`src/rtl/bcd_serial_adder_if.sv`:
```
// Handshake and data bundle for the digit-serial BCD add/subtract unit.
//   start   : request, taken only while the unit is not busy
//   sub     : 0 = A+B, 1 = A-B (ten's complement), latched with start
//   A, B    : packed-BCD operands, digit 0 in bits [3:0]
//   busy    : a digit sequence is in progress
//   done    : one-cycle pulse, S/Cout/invalid just updated
//   S       : packed-BCD result, held until the next completion
//   Cout    : decimal carry out (for sub: 1 = no borrow)
//   invalid : an operand digit above 9 was latched for this result
// The master modport is the requester; the slave modport is the adder.
interface bcd_serial_adder_if #(
  parameter int DIGITS = 4
);
  logic                  start;
  logic                  sub;
  logic [4*DIGITS-1:0]   A;
  logic [4*DIGITS-1:0]   B;
  logic                  busy;
  logic                  done;
  logic [4*DIGITS-1:0]   S;
  logic                  Cout;
  logic                  invalid;

  modport master (
    output start, sub, A, B,
    input  busy, done, S, Cout, invalid
  );

  modport slave (
    input  start, sub, A, B,
    output busy, done, S, Cout, invalid
  );
endinterface

```
`src/rtl/bcd_serial_adder.sv`:
```
// Digit-serial packed-BCD add/subtract unit. One operand digit pair is
// summed per clock with a registered carry, then decimal-corrected (+6).
// Ports:
//   clk   : rising-edge clock
//   rst_n : asynchronous active-low reset
//   bus   : slave side of bcd_serial_adder_if (start/sub/A/B in,
//           busy/done/S/Cout/invalid out)
module bcd_serial_adder #(
  parameter int DIGITS = 4
) (
  input  logic                clk,
  input  logic                rst_n,
  bcd_serial_adder_if.slave   bus
);
  localparam int W     = 4 * DIGITS;
  localparam int IDX_W = (DIGITS > 1) ? $clog2(DIGITS) : 1;
  localparam logic [IDX_W-1:0] LAST_IDX = IDX_W'(DIGITS - 1);

  typedef enum logic [1:0] {IDLE, RUN, DONE} state_t;

  state_t             state_reg, state_next;
  logic [W-1:0]       a_reg, b_reg, res_reg, res_next;
  logic [IDX_W-1:0]   idx_reg;
  logic               sub_reg, carry_reg, inv_pend_reg;
  logic [W-1:0]       s_reg;
  logic               cout_reg, invalid_reg;

  logic               accept, last_digit;
  logic [3:0]         a_dig, b_dig, b_adj, digit;
  logic [4:0]         raw;
  logic               carry_next;
  logic [2*DIGITS-1:0] bad_digit;
  logic               any_bad;

  // Flag every operand digit that is not a legal BCD value.
  genvar gi;
  generate
    for (gi = 0; gi < DIGITS; gi++) begin : g_digit_check
      assign bad_digit[2*gi]   = (bus.A[4*gi +: 4] > 4'd9);
      assign bad_digit[2*gi+1] = (bus.B[4*gi +: 4] > 4'd9);
    end
  endgenerate
  assign any_bad = |bad_digit;

  // A new request is taken in IDLE and in the DONE cycle.
  assign accept     = bus.start && (state_reg != RUN);
  assign last_digit = (idx_reg == LAST_IDX);

  // One digit of the add: nines' complement of B for subtract, with the
  // initial carry of 1 supplying the extra +1 of the ten's complement.
  always_comb begin
    a_dig = a_reg[3:0];
    b_dig = b_reg[3:0];
    b_adj = sub_reg ? (4'd9 - b_dig) : b_dig;
    raw   = {1'b0, a_dig} + {1'b0, b_adj} + {4'b0000, carry_reg};
    if (raw > 5'd9) begin
      digit      = raw[3:0] + 4'd6;
      carry_next = 1'b1;
    end else begin
      digit      = raw[3:0];
      carry_next = 1'b0;
    end
  end

  // Result digits enter at the top and move down, so after DIGITS steps
  // digit 0 sits in bits [3:0].
  generate
    if (DIGITS == 1) begin : g_res_one
      assign res_next = digit;
    end else begin : g_res_many
      assign res_next = {digit, res_reg[W-1:4]};
    end
  endgenerate

  always_ff @(posedge clk or negedge rst_n) begin
    if (!rst_n) state_reg <= IDLE;
    else        state_reg <= state_next;
  end

  always_comb begin
    state_next = state_reg;
    case (state_reg)
      IDLE:    if (bus.start) state_next = RUN;
      RUN:     if (last_digit) state_next = DONE;
      DONE:    state_next = bus.start ? RUN : IDLE;
      default: state_next = IDLE;
    endcase
  end

  always_ff @(posedge clk or negedge rst_n) begin
    if (!rst_n) begin
      a_reg        <= '0;
      b_reg        <= '0;
      res_reg      <= '0;
      idx_reg      <= '0;
      sub_reg      <= 1'b0;
      carry_reg    <= 1'b0;
      inv_pend_reg <= 1'b0;
      s_reg        <= '0;
      cout_reg     <= 1'b0;
      invalid_reg  <= 1'b0;
    end else if (accept) begin
      a_reg        <= bus.A;
      b_reg        <= bus.B;
      sub_reg      <= bus.sub;
      idx_reg      <= '0;
      carry_reg    <= bus.sub;
      inv_pend_reg <= any_bad;
    end else if (state_reg == RUN) begin
      a_reg     <= a_reg >> 4;
      b_reg     <= b_reg >> 4;
      res_reg   <= res_next;
      carry_reg <= carry_next;
      idx_reg   <= idx_reg + IDX_W'(1);
      if (last_digit) begin
        s_reg       <= res_next;
        cout_reg    <= carry_next;
        invalid_reg <= inv_pend_reg;
      end
    end
  end

  assign bus.busy    = (state_reg == RUN);
  assign bus.done    = (state_reg == DONE);
  assign bus.S       = s_reg;
  assign bus.Cout    = cout_reg;
  assign bus.invalid = invalid_reg;
endmodule

```
`src/flat_wrapper.sv`:
```
// flat-port wrapper written by rule: the top's interface ports become plain ports
module bcd_serial_adder_flat 
#(
  parameter int DIGITS = 4
)
  (clk, rst_n, bus_start, bus_sub, bus_A, bus_B, bus_busy, bus_done, bus_S, bus_Cout, bus_invalid);
  bcd_serial_adder_if #(.DIGITS(DIGITS)) bus_i ();
  input  logic clk;
  input  logic rst_n;
  input wire logic [$bits(bus_i.start)-1:0] bus_start;
  input wire logic [$bits(bus_i.sub)-1:0] bus_sub;
  input wire logic [$bits(bus_i.A)-1:0] bus_A;
  input wire logic [$bits(bus_i.B)-1:0] bus_B;
  output wire logic [$bits(bus_i.busy)-1:0] bus_busy;
  output wire logic [$bits(bus_i.done)-1:0] bus_done;
  output wire logic [$bits(bus_i.S)-1:0] bus_S;
  output wire logic [$bits(bus_i.Cout)-1:0] bus_Cout;
  output wire logic [$bits(bus_i.invalid)-1:0] bus_invalid;
  assign bus_i.start = bus_start;
  assign bus_i.sub = bus_sub;
  assign bus_i.A = bus_A;
  assign bus_i.B = bus_B;
  assign bus_busy = bus_i.busy;
  assign bus_done = bus_i.done;
  assign bus_S = bus_i.S;
  assign bus_Cout = bus_i.Cout;
  assign bus_invalid = bus_i.invalid;
  bcd_serial_adder #(.DIGITS(DIGITS)) u_core (.clk(clk), .rst_n(rst_n), .bus(bus_i));
endmodule
```
`config.mk`:
```
export PLATFORM = asap7
export DESIGN_NAME = bcd_serial_adder_flat
export DESIGN_NICKNAME = d
export VERILOG_FILES = /design/src/rtl/bcd_serial_adder_if.sv /design/src/rtl/bcd_serial_adder.sv /design/src/flat_wrapper.sv
export SDC_FILE = /design/constraint.sdc
export NUM_CORES = 1
export LEC_CHECK = 0
export BUFFER_PORTS_ARGS = -buffer_cell BUFx2_ASAP7_75t_R
export CELL_PAD_IN_SITES_DETAIL_PLACEMENT = 0
export CELL_PAD_IN_SITES_GLOBAL_PLACEMENT = 1
export CORE_ASPECT_RATIO = 0.6
export CORE_MARGIN = 1
export CORE_UTILIZATION = 43
export CORNER = BC
export CTS_CLUSTER_SIZE = 16
export DETAILED_ROUTE_END_ITERATION = 10
export HOLD_SLACK_MARGIN = 2.0
export PLACE_DENSITY = 0.85
export SETUP_SLACK_MARGIN = 10.0
export SLEW_MARGIN = 20
export SYNTH_ARGS = -nofsm -noshare
export SYNTH_HDL_FRONTEND = slang
export SYNTH_SLANG_ARGS = --single-unit
```
`constraint.sdc`:
```
# times in ps, capacitances in fF
create_clock -name clk -period 300 [get_ports clk]
set_clock_uncertainty 15 [all_clocks]
set_input_delay 0 -clock clk [delete_from_list [all_inputs] [get_ports clk]]
set_output_delay 0 -clock clk [all_outputs]
set_load 1 [all_outputs]
```
==> impl_summary.txt, run 1 <==
----------------------------------------------------
[Drt]
  M3 WL ... 526 um
  DRC violation count after routing ... 0
  Pre-antenna DRT Iters ... 4
  DR WL/cell ... 1.66 um
  M2 routed wirelength after detailed routing ... between 400 and 500 um
  Routed wire length on M4 ... 101 um
  Total via count in the routed design ... ~4.1k
  Wirelength, routed ... between 1000 and 1500 um
  Post-route antenna net violation count ... 0
  Number of vias per cell ... 6.34
  Number of DRC markers after the initial detailed-route iteration ... 130

[Yosys]
  Adder-cell share of the synthesized area ... 0.0119
  Compound-gate portion of the synthesized area ... 0.254
  Xor and xnor area share after synthesis ... 0.0156
  Netlist Area Pre-Place ... 51.3 sq um
  Synth unique cells ... 30
  Synth warnings ... 1
  Mean post-synth cell area ... around 0.16 sq um
  Proportion of register bits with asynchronous set or reset after synthesis ... 1.00
  Post-synthesis simple-gate area fraction ... 0.146
  Post-synthesis cell count ... 328
  Dominant combinational cell family by area after synthesis ... compound AO/OA/AOI/OAI gates
  Synthesized flop and latch total ... 69
  Post-synthesis sequential area ratio ... 0.510
  Top_reg_cell synth ... DFFASRHQNx1_ASAP7_75t_R

[STA]
  Slew at the pin closest to its max-slew limit ... 181 ps
  Hold slack final ... roughly 3.9 ps
  Final min period ... 298 ps
  Count of endpoints failing setup in the final report ... 0
  Final critical-path setup slack ... 2.43 ps
  Number of pins exceeding their max-slew limit in the final report ... 0
  Final hold violations ... 0
  Maximum achievable frequency ... roughly 3400 MHz
  Max transition margin ... 0.436
  Period utilisation layout ... 0.992
  RSZ-0062 raised after global routing ... true

[Critical path]
  Top fanout value on the critical path ... 4
  Number of buffers and inverters on the critical path ... 1
  Data required time at the worst endpoint ... 319 ps
  Cell-by-cell trace of the critical path ... XOR2x2, FAx1, OA21x2, AO21x1, AO221x1, FAx1, BUFx3, NOR2x1, AO221x1, OA21x2
  Library cell contributing the largest single delay on the critical path ... DFFASRHQNx1_ASAP7_75t_R
  CP Class ... register to register
  Startpoint types ... register
  Worst Setup End Kind ... register
  Highest cell delay on the worst timing path ... between 40 and 50 ps
  Gate family responsible for the most delay along the worst path ... compound AO/OA/AOI/OAI gates
  Critical Path AT ... 317 ps

[Final layout]
  Core utilization of the finished layout ... 0.606
  Growth of design area from synthesis to finish ... 38.8%
  Share of final-layout standard cells stronger than drive strength 1 ... 0.510
  Most frequent standard cell in the layout excluding fill and tap cells ... BUFx2_ASAP7_75t_R
  Ant. Diodes ... 0
  Commonest cells after routing, fill and taps aside ... BUFx2_ASAP7_75t_R (188), DFFASRHQNx1_ASAP7_75t_R (69), TIEHIx1_ASAP7_75t_R (69), NAND2x1_ASAP7_75t_R (53), OA211x2_ASAP7_75t_R (35)
  Number of nets in the layout ... 626

[Placement]
  Port Buf Inserts ... 55
  Post-detail-place hpwl ... 682 um
  Worst-case setup slack after placement ... -8.18 ps
  Weighted congestion at the end of routability-driven global placement ... 0.541

[Clock tree]
  CTS tree ... built
  Clock H-tree levels ... 3
  Buffer cell driving the clock tree root ... BUFx4_ASAP7_75t_R
  Clock sinks ... 69
  Maximum buffer depth of the clock tree ... 2
  CTS buffer count ... 9
  Clock latency on the worst-skew pair ... roughly 47 ps
  Clock slew seen by the registers of the worst setup and hold paths ... 17 ps

[Job]
  # Max-Cap Violations ... 0

[Floorplan]
  Die Height ... 10.5 um
  FP Rows ... 31
  Core area ... ~120 sq um
  Initial core utilization ... 0.436
  I/O pin cnt ... 56
  Area enclosed by the die boundary ... 168 sq um
  Die X ... 16.1 um

[Power]
  Maximum resistive drop on vdd ... 9380 uV
  Leakage ... 35.0 nW
  Power per cell area ... 32800 nW/um^2

[Outcome]
  Run status ... finished, final reports clean

[Global route]
  Global-route usage over all layers ... 0.0807
  Wire length of the first global-routing pass ... ~1800 um
  Via count of the first global-routing pass ... 3795
  GR Overflow Total ... 0
  Maximum number of pins on one net before global-route repair ... 52

[Worst hold path]
  Worst hold-check path type ... primary input to register

----------------------------------------------------
-- per-stage QoR --
stage                     TNS, ps  cells  instance area (sq um)  total power [mW]
after floorplan              -177    396                   54.3              1.71
after global placement          0    502                   59.3              1.90
after detailed placement    -24.2    502                   59.3              1.92
after CTS                   -5.75    628                   69.3              2.32
after global routing        -13.6    654                   71.2              2.41
final                           0    654                   71.2              2.34
-- power by group --
part / total (mW) / switching, mW / internal [mW]
registers: 0.761 / 0.151 / 0.610
logic: 1.30 / 0.598 / 0.707
clock network: 0.272 / 0.133 / 0.139
total: 2.34 / 0.881 / 1.46
-- per-layer routing --
metal	share of wire	track usage
M2	0.37	0.184
M3	0.48	0.154
M4	0.093	0.0261
M5	0.048	0.0322
M6	0	0
M7	0	0
-- worst reg2reg max path: cells and delay by family, from the launching register on --
kind | cells | stage delay (ps)
AND/OR/NAND/NOR | 1 | 11
adder cells (fa/ha/maj) | 2 | 62
AO/OA/AOI/OAI | 5 | 103
XOR/XNOR | 1 | 29
flip-flops | 1 | 45
buffers and inverters | 1 | 20
-- Yosys cell counts, drive strengths merged (3+ instances only) --
master / instances / area (sq um)
AND2: 4 / 0.350
AND3: 10 / 0.875
AO21: 8 / 0.700
AOI21: 31 / 3.62
BUF: 21 / 1.74
DFFASRHQN: 69 / 26.2
FA: 3 / 0.612
INV: 32 / 1.47
NAND2: 54 / 4.78
OA21: 32 / 3.27
OA211: 35 / 4.08
OR3: 6 / 0.525
OR4: 3 / 0.306
XOR2: 3 / 0.481
-- final timing paths --
path / endpoint / slack, ps / cells past startpoint / startpoint
setup / recovery: u_core.res_reg[13] / 2 / 10 / u_core.b_reg[0]
hold / removal: u_core.a_reg[6] / 4 / 7 / bus_A[6]
setup reg to reg: u_core.res_reg[13] / 2 / 10 / u_core.b_reg[0]
hold reg to reg: u_core.a_reg[3] / 21 / 1 / u_core.a_reg[7]
max in group asynchronous: u_core.sub_reg / 207 / 6 / rst_n
min in group asynchronous: u_core.res_reg[13] / 9 / 7 / rst_n
-- cell type report --
class,instances,area (sq um)
Fill cell,595,46.3
Sequential cell,69,26.2
Multi-Input combinational cell,205,21.9
Timing Repair Buffer,201,15.0
Tie cell,69,3.02
Tap cell,62,1.81
Clock buffer,12,1.56
Inverter,32,1.47
Clock inverter,4,0.335
-- logic make-up (layout without fill, tap and decap cells) --
logic type	after synthesis	count (layout)
flops	69	69
buf+inv	53	249
fa+ha+maj	3	3
simple gates	83	83
other cells	1	69
xor+xnor	5	5
compound gates	114	114
-- timing repair --
| item | CTS | global route |
|---|---|---|
| setup buffers | 3 | 0 |
| pin swaps | 7 | 2 |
| gates resized for setup | 2 | 0 |
| hold buffers | 107 | 26 |
| cloned | 0 | 0 |
| endpoints found under the setup margin | 8 | 8 |
| hold endpoints to repair | 87 | 64 |
Power figures use the tool's default switching activity.
==> inputs of run 2 (changes only) <==
REMOVE_ABC_BUFFERS = 1   (was unset)
==> run 2 against run 1 <==
- the run now ends with setup timing unresolved
- critical path depth unchanged
- largest power group unchanged
- worst hold slack got worse by 3.6 ps
- critical path type unchanged
- highest routed layer unchanged
- clock-buffer cell count is 2 lower
==> impl_summary.txt, run 2 (synthesis results as in run 1) <==
----------------------------------------------------
[Clock tree]
  Clock slew seen by the registers of the worst setup and hold paths ... 18 ps (was 17 ps)
  Clock latency on the worst-skew pair ... 47 ps (about the same)
  CTS tree ... built (unchanged)
  Maximum buffer depth of the clock tree ... 2 (unchanged)
  CTS buffer count ... 9 (unchanged)
  Clock sinks ... 69 (unchanged)
  Buffer cell driving the clock tree root ... BUFx4_ASAP7_75t_R (unchanged)
  Clock H-tree levels ... 3 (unchanged)

[Floorplan]
  Initial core utilization ... 0.436 (unchanged)
  Die X ... 16.1 um (unchanged)
  Core area ... 118 sq um (unchanged)
  Area enclosed by the die boundary ... 168 sq um (unchanged)
  Die Height ... 10.5 um (unchanged)
  FP Rows ... 31 (unchanged)
  I/O pin cnt ... 56 (unchanged)

[Global route]
  Global-route usage over all layers ... 0.0771 (was 0.0807)
  Wire length of the first global-routing pass ... 1710 um (was 1770 um)
  GR Overflow Total ... 0 (unchanged)
  Via count of the first global-routing pass ... 3740 (was 3795)
  Maximum number of pins on one net before global-route repair ... 70 (was 52)

[Drt]
  M2 routed wirelength after detailed routing ... 428 um (was 406 um)
  Total via count in the routed design ... 4088 (was 4149)
  M3 WL ... 501 um (was 526 um)
  DRC violation count after routing ... 0 (unchanged)
  DR WL/cell ... 1.60 um (was 1.66 um)
  Wirelength, routed ... 1050 um (was 1090 um)
  Number of DRC markers after the initial detailed-route iteration ... 76 (was 130)
  Post-route antenna net violation count ... 0 (unchanged)
  Routed wire length on M4 ... 90 um (was 101 um)
  Number of vias per cell ... 6.24 (was 6.34)
  Pre-antenna DRT Iters ... 4 (unchanged)

[Critical path]
  Data required time at the worst endpoint ... 319 ps (about the same)
  Cell-by-cell trace of the critical path ... XOR2x2, FAx1, BUFx3, AO21x1, AO221x1, FAx1, BUFx3, NOR2x1, AO221x1, OA21x2 (was XOR2x2, FAx1, OA21x2, AO21x1, AO221x1, FAx1, BUFx3, NOR2x1, AO221x1, OA21x2)
  Worst Setup End Kind ... register (unchanged)
  CP Class ... register to register (unchanged)
  Library cell contributing the largest single delay on the critical path ... DFFASRHQNx1_ASAP7_75t_R (unchanged)
  Number of buffers and inverters on the critical path ... 2 (was 1)
  Top fanout value on the critical path ... 4 (unchanged)
  Startpoint types ... register (unchanged)
  Gate family responsible for the most delay along the worst path ... compound AO/OA/AOI/OAI gates (unchanged)
  Critical Path AT ... 325 ps (was 317 ps)
  Highest cell delay on the worst timing path ... 46 ps (was 45 ps)

[Final layout]
  Commonest cells after routing, fill and taps aside ... BUFx2_ASAP7_75t_R (189), DFFASRHQNx1_ASAP7_75t_R (69), TIEHIx1_ASAP7_75t_R (69), NAND2x1_ASAP7_75t_R (53), OA211x2_ASAP7_75t_R (35) (was BUFx2_ASAP7_75t_R (188), DFFASRHQNx1_ASAP7_75t_R (69), TIEHIx1_ASAP7_75t_R (69), NAND2x1_ASAP7_75t_R (53), OA211x2_ASAP7_75t_R (35))
  Share of final-layout standard cells stronger than drive strength 1 ... 0.511 (was 0.510)
  Core utilization of the finished layout ... 0.605 (was 0.606)
  Number of nets in the layout ... 627 (was 626)
  Growth of design area from synthesis to finish ... 38.6% (was 38.8%)
  Ant. Diodes ... 0 (unchanged)
  Finished Cell Area ... 71.1 sq um (was 71.2 sq um)
  Fill cells ... 607 (was 595)
  Most frequent standard cell in the layout excluding fill and tap cells ... BUFx2_ASAP7_75t_R (unchanged)

[Power]
  Leakage ... 35.0 nW (about the same)
  Internal power ... 1.43 mW (was 1.46 mW)
  Proportion of power drawn by combinational gates ... 0.568 (was 0.558)
  Maximum resistive drop on vdd ... 9510 uV (was 9380 uV)
  Total power ... 2.31 mW (was 2.34 mW)
  Power per cell area ... 32500 nW/um^2 (was 32800 nW/um^2)
  Clock network power share ... 0.108 (was 0.116)
  Switching component of the power ... 0.878 mW (was 0.881 mW)
  Switching fraction of total power ... 0.381 (was 0.377)
  Fraction of power consumed by sequential logic ... 0.325 (was 0.326)

[STA]
  Slew at the pin closest to its max-slew limit ... 191 ps (was 181 ps)
  Final hold violations ... 0 (unchanged)
  RSZ-0062 raised after global routing ... true (unchanged)
  Final critical-path setup slack ... -6.30 ps (was 2.43 ps)
  Number of pins exceeding their max-slew limit in the final report ... 0 (unchanged)
  Max transition margin ... 0.403 (was 0.436)
  Maximum achievable frequency ... 3260 MHz (was 3360 MHz)
  Period utilisation layout ... 1.02 (was 0.992)
  Count of endpoints failing setup in the final report ... 6 (was 0)
  Final min period ... 306 ps (was 298 ps)

[Worst hold path]
  Worst hold-check path type ... primary input to async pin (was primary input to register)

[Placement]
  Weighted congestion at the end of routability-driven global placement ... 0.535 (was 0.541)
  Port Buf Inserts ... 55 (unchanged)
  Post-detail-place hpwl ... 647 um (was 682 um)
  Placed instance area ... 59.3 sq um (unchanged)

[Outcome]
  Run status ... finished with violations (was finished, final reports clean)
  Violations in the final reports ... setup timing

[Job]
  # Max-Cap Violations ... 0 (unchanged)

----------------------------------------------------
-- run 2: cell count changes in the layout (fill, tap and decap cells not counted), sizes merged --
| cell | before | now |
|---|---|---|
| BUF | 213 | 212 |
| INV | 36 | 38 |
-- run 2: path summary, 6_finish.rpt --
kind	start	end	slack, ps	cells after the start
max in group asynchronous	rst_n	u_core.bus.S[1]	191	5
max reg2reg	u_core.sub_reg	u_core.res_reg[13]	-6	10
min reg2reg	u_core.b_reg[9]	u_core.b_reg[5]	22	1
max	u_core.sub_reg	u_core.res_reg[13]	-6	10
min in group clk	bus_A[12]	u_core.a_reg[12]	4	6
min	rst_n	u_core.b_reg[8]	0.3	4
-- run 2: metal layers --
metal,GRT usage,share of wire,up-vias
M7,0,0,-
M1,-,-,1563
M5,0.0221,0.027,0
M3,0.146,0.48,206
M2,0.178,0.41,2284
M4,0.0323,0.086,35
M6,0,0,0
-- run 2: final cells by class --
cell class                 count  area [sq um]  area share
tie                           69          3.02      0.0425
inverter                      32          1.47      0.0207
sequential                    69          26.2       0.368
clock buffer                  10          1.15      0.0162
multi-input combinational    205          21.9       0.308
tap                           62          1.81      0.0254
clock inverter                 6         0.554     0.00779
timing repair buffer         202          15.0       0.211
-- run 2: timing repair --
action / 4_1_cts / 5_1_grt
hold buffers: 107 / 27
setup buffers: 3 / 0
cloned: 0 / 0
hold endpoints to repair: 106 / 58
gates resized for setup: 1 / 0
setup endpoints to repair: 8 / 8
pin swaps: 9 / 4
-- run 2: power groups by stage --
stage / logic [mW] / clock network, mW / registers [mW]
finish: 1.31 / 0.248 / 0.750
global route: 1.37 / 0.260 / 0.760
global placement: 1.14 / 0 / 0.758
CTS: 1.30 / 0.252 / 0.750
floorplan: 0.927 / 0 / 0.749
detailed placement: 1.15 / 0 / 0.760
-- run 2: per-stage QoR --
stage,instances,worst slack (ps),hold slack [ps],TNS [ps]
2_1_floorplan,375,-37.1,-31.9,-237
3_3_place_gp,502,-3.47,3.63,-9.28
3_5_place_dp,502,-10.7,3.74,-48.8
4_1_cts,628,-8.98,-33.8,-47.7
5_1_grt,655,-13.1,3.12,-72.5
6_report,655,-6.30,0.283,-32.3
-- run 2: tightest hold or removal path: stages --
cell and delay [ps]:
BUFx2_ASAP7_75t_R 10, BUFx2_ASAP7_75t_R 11, BUFx2_ASAP7_75t_R 11, BUFx2_ASAP7_75t_R 58
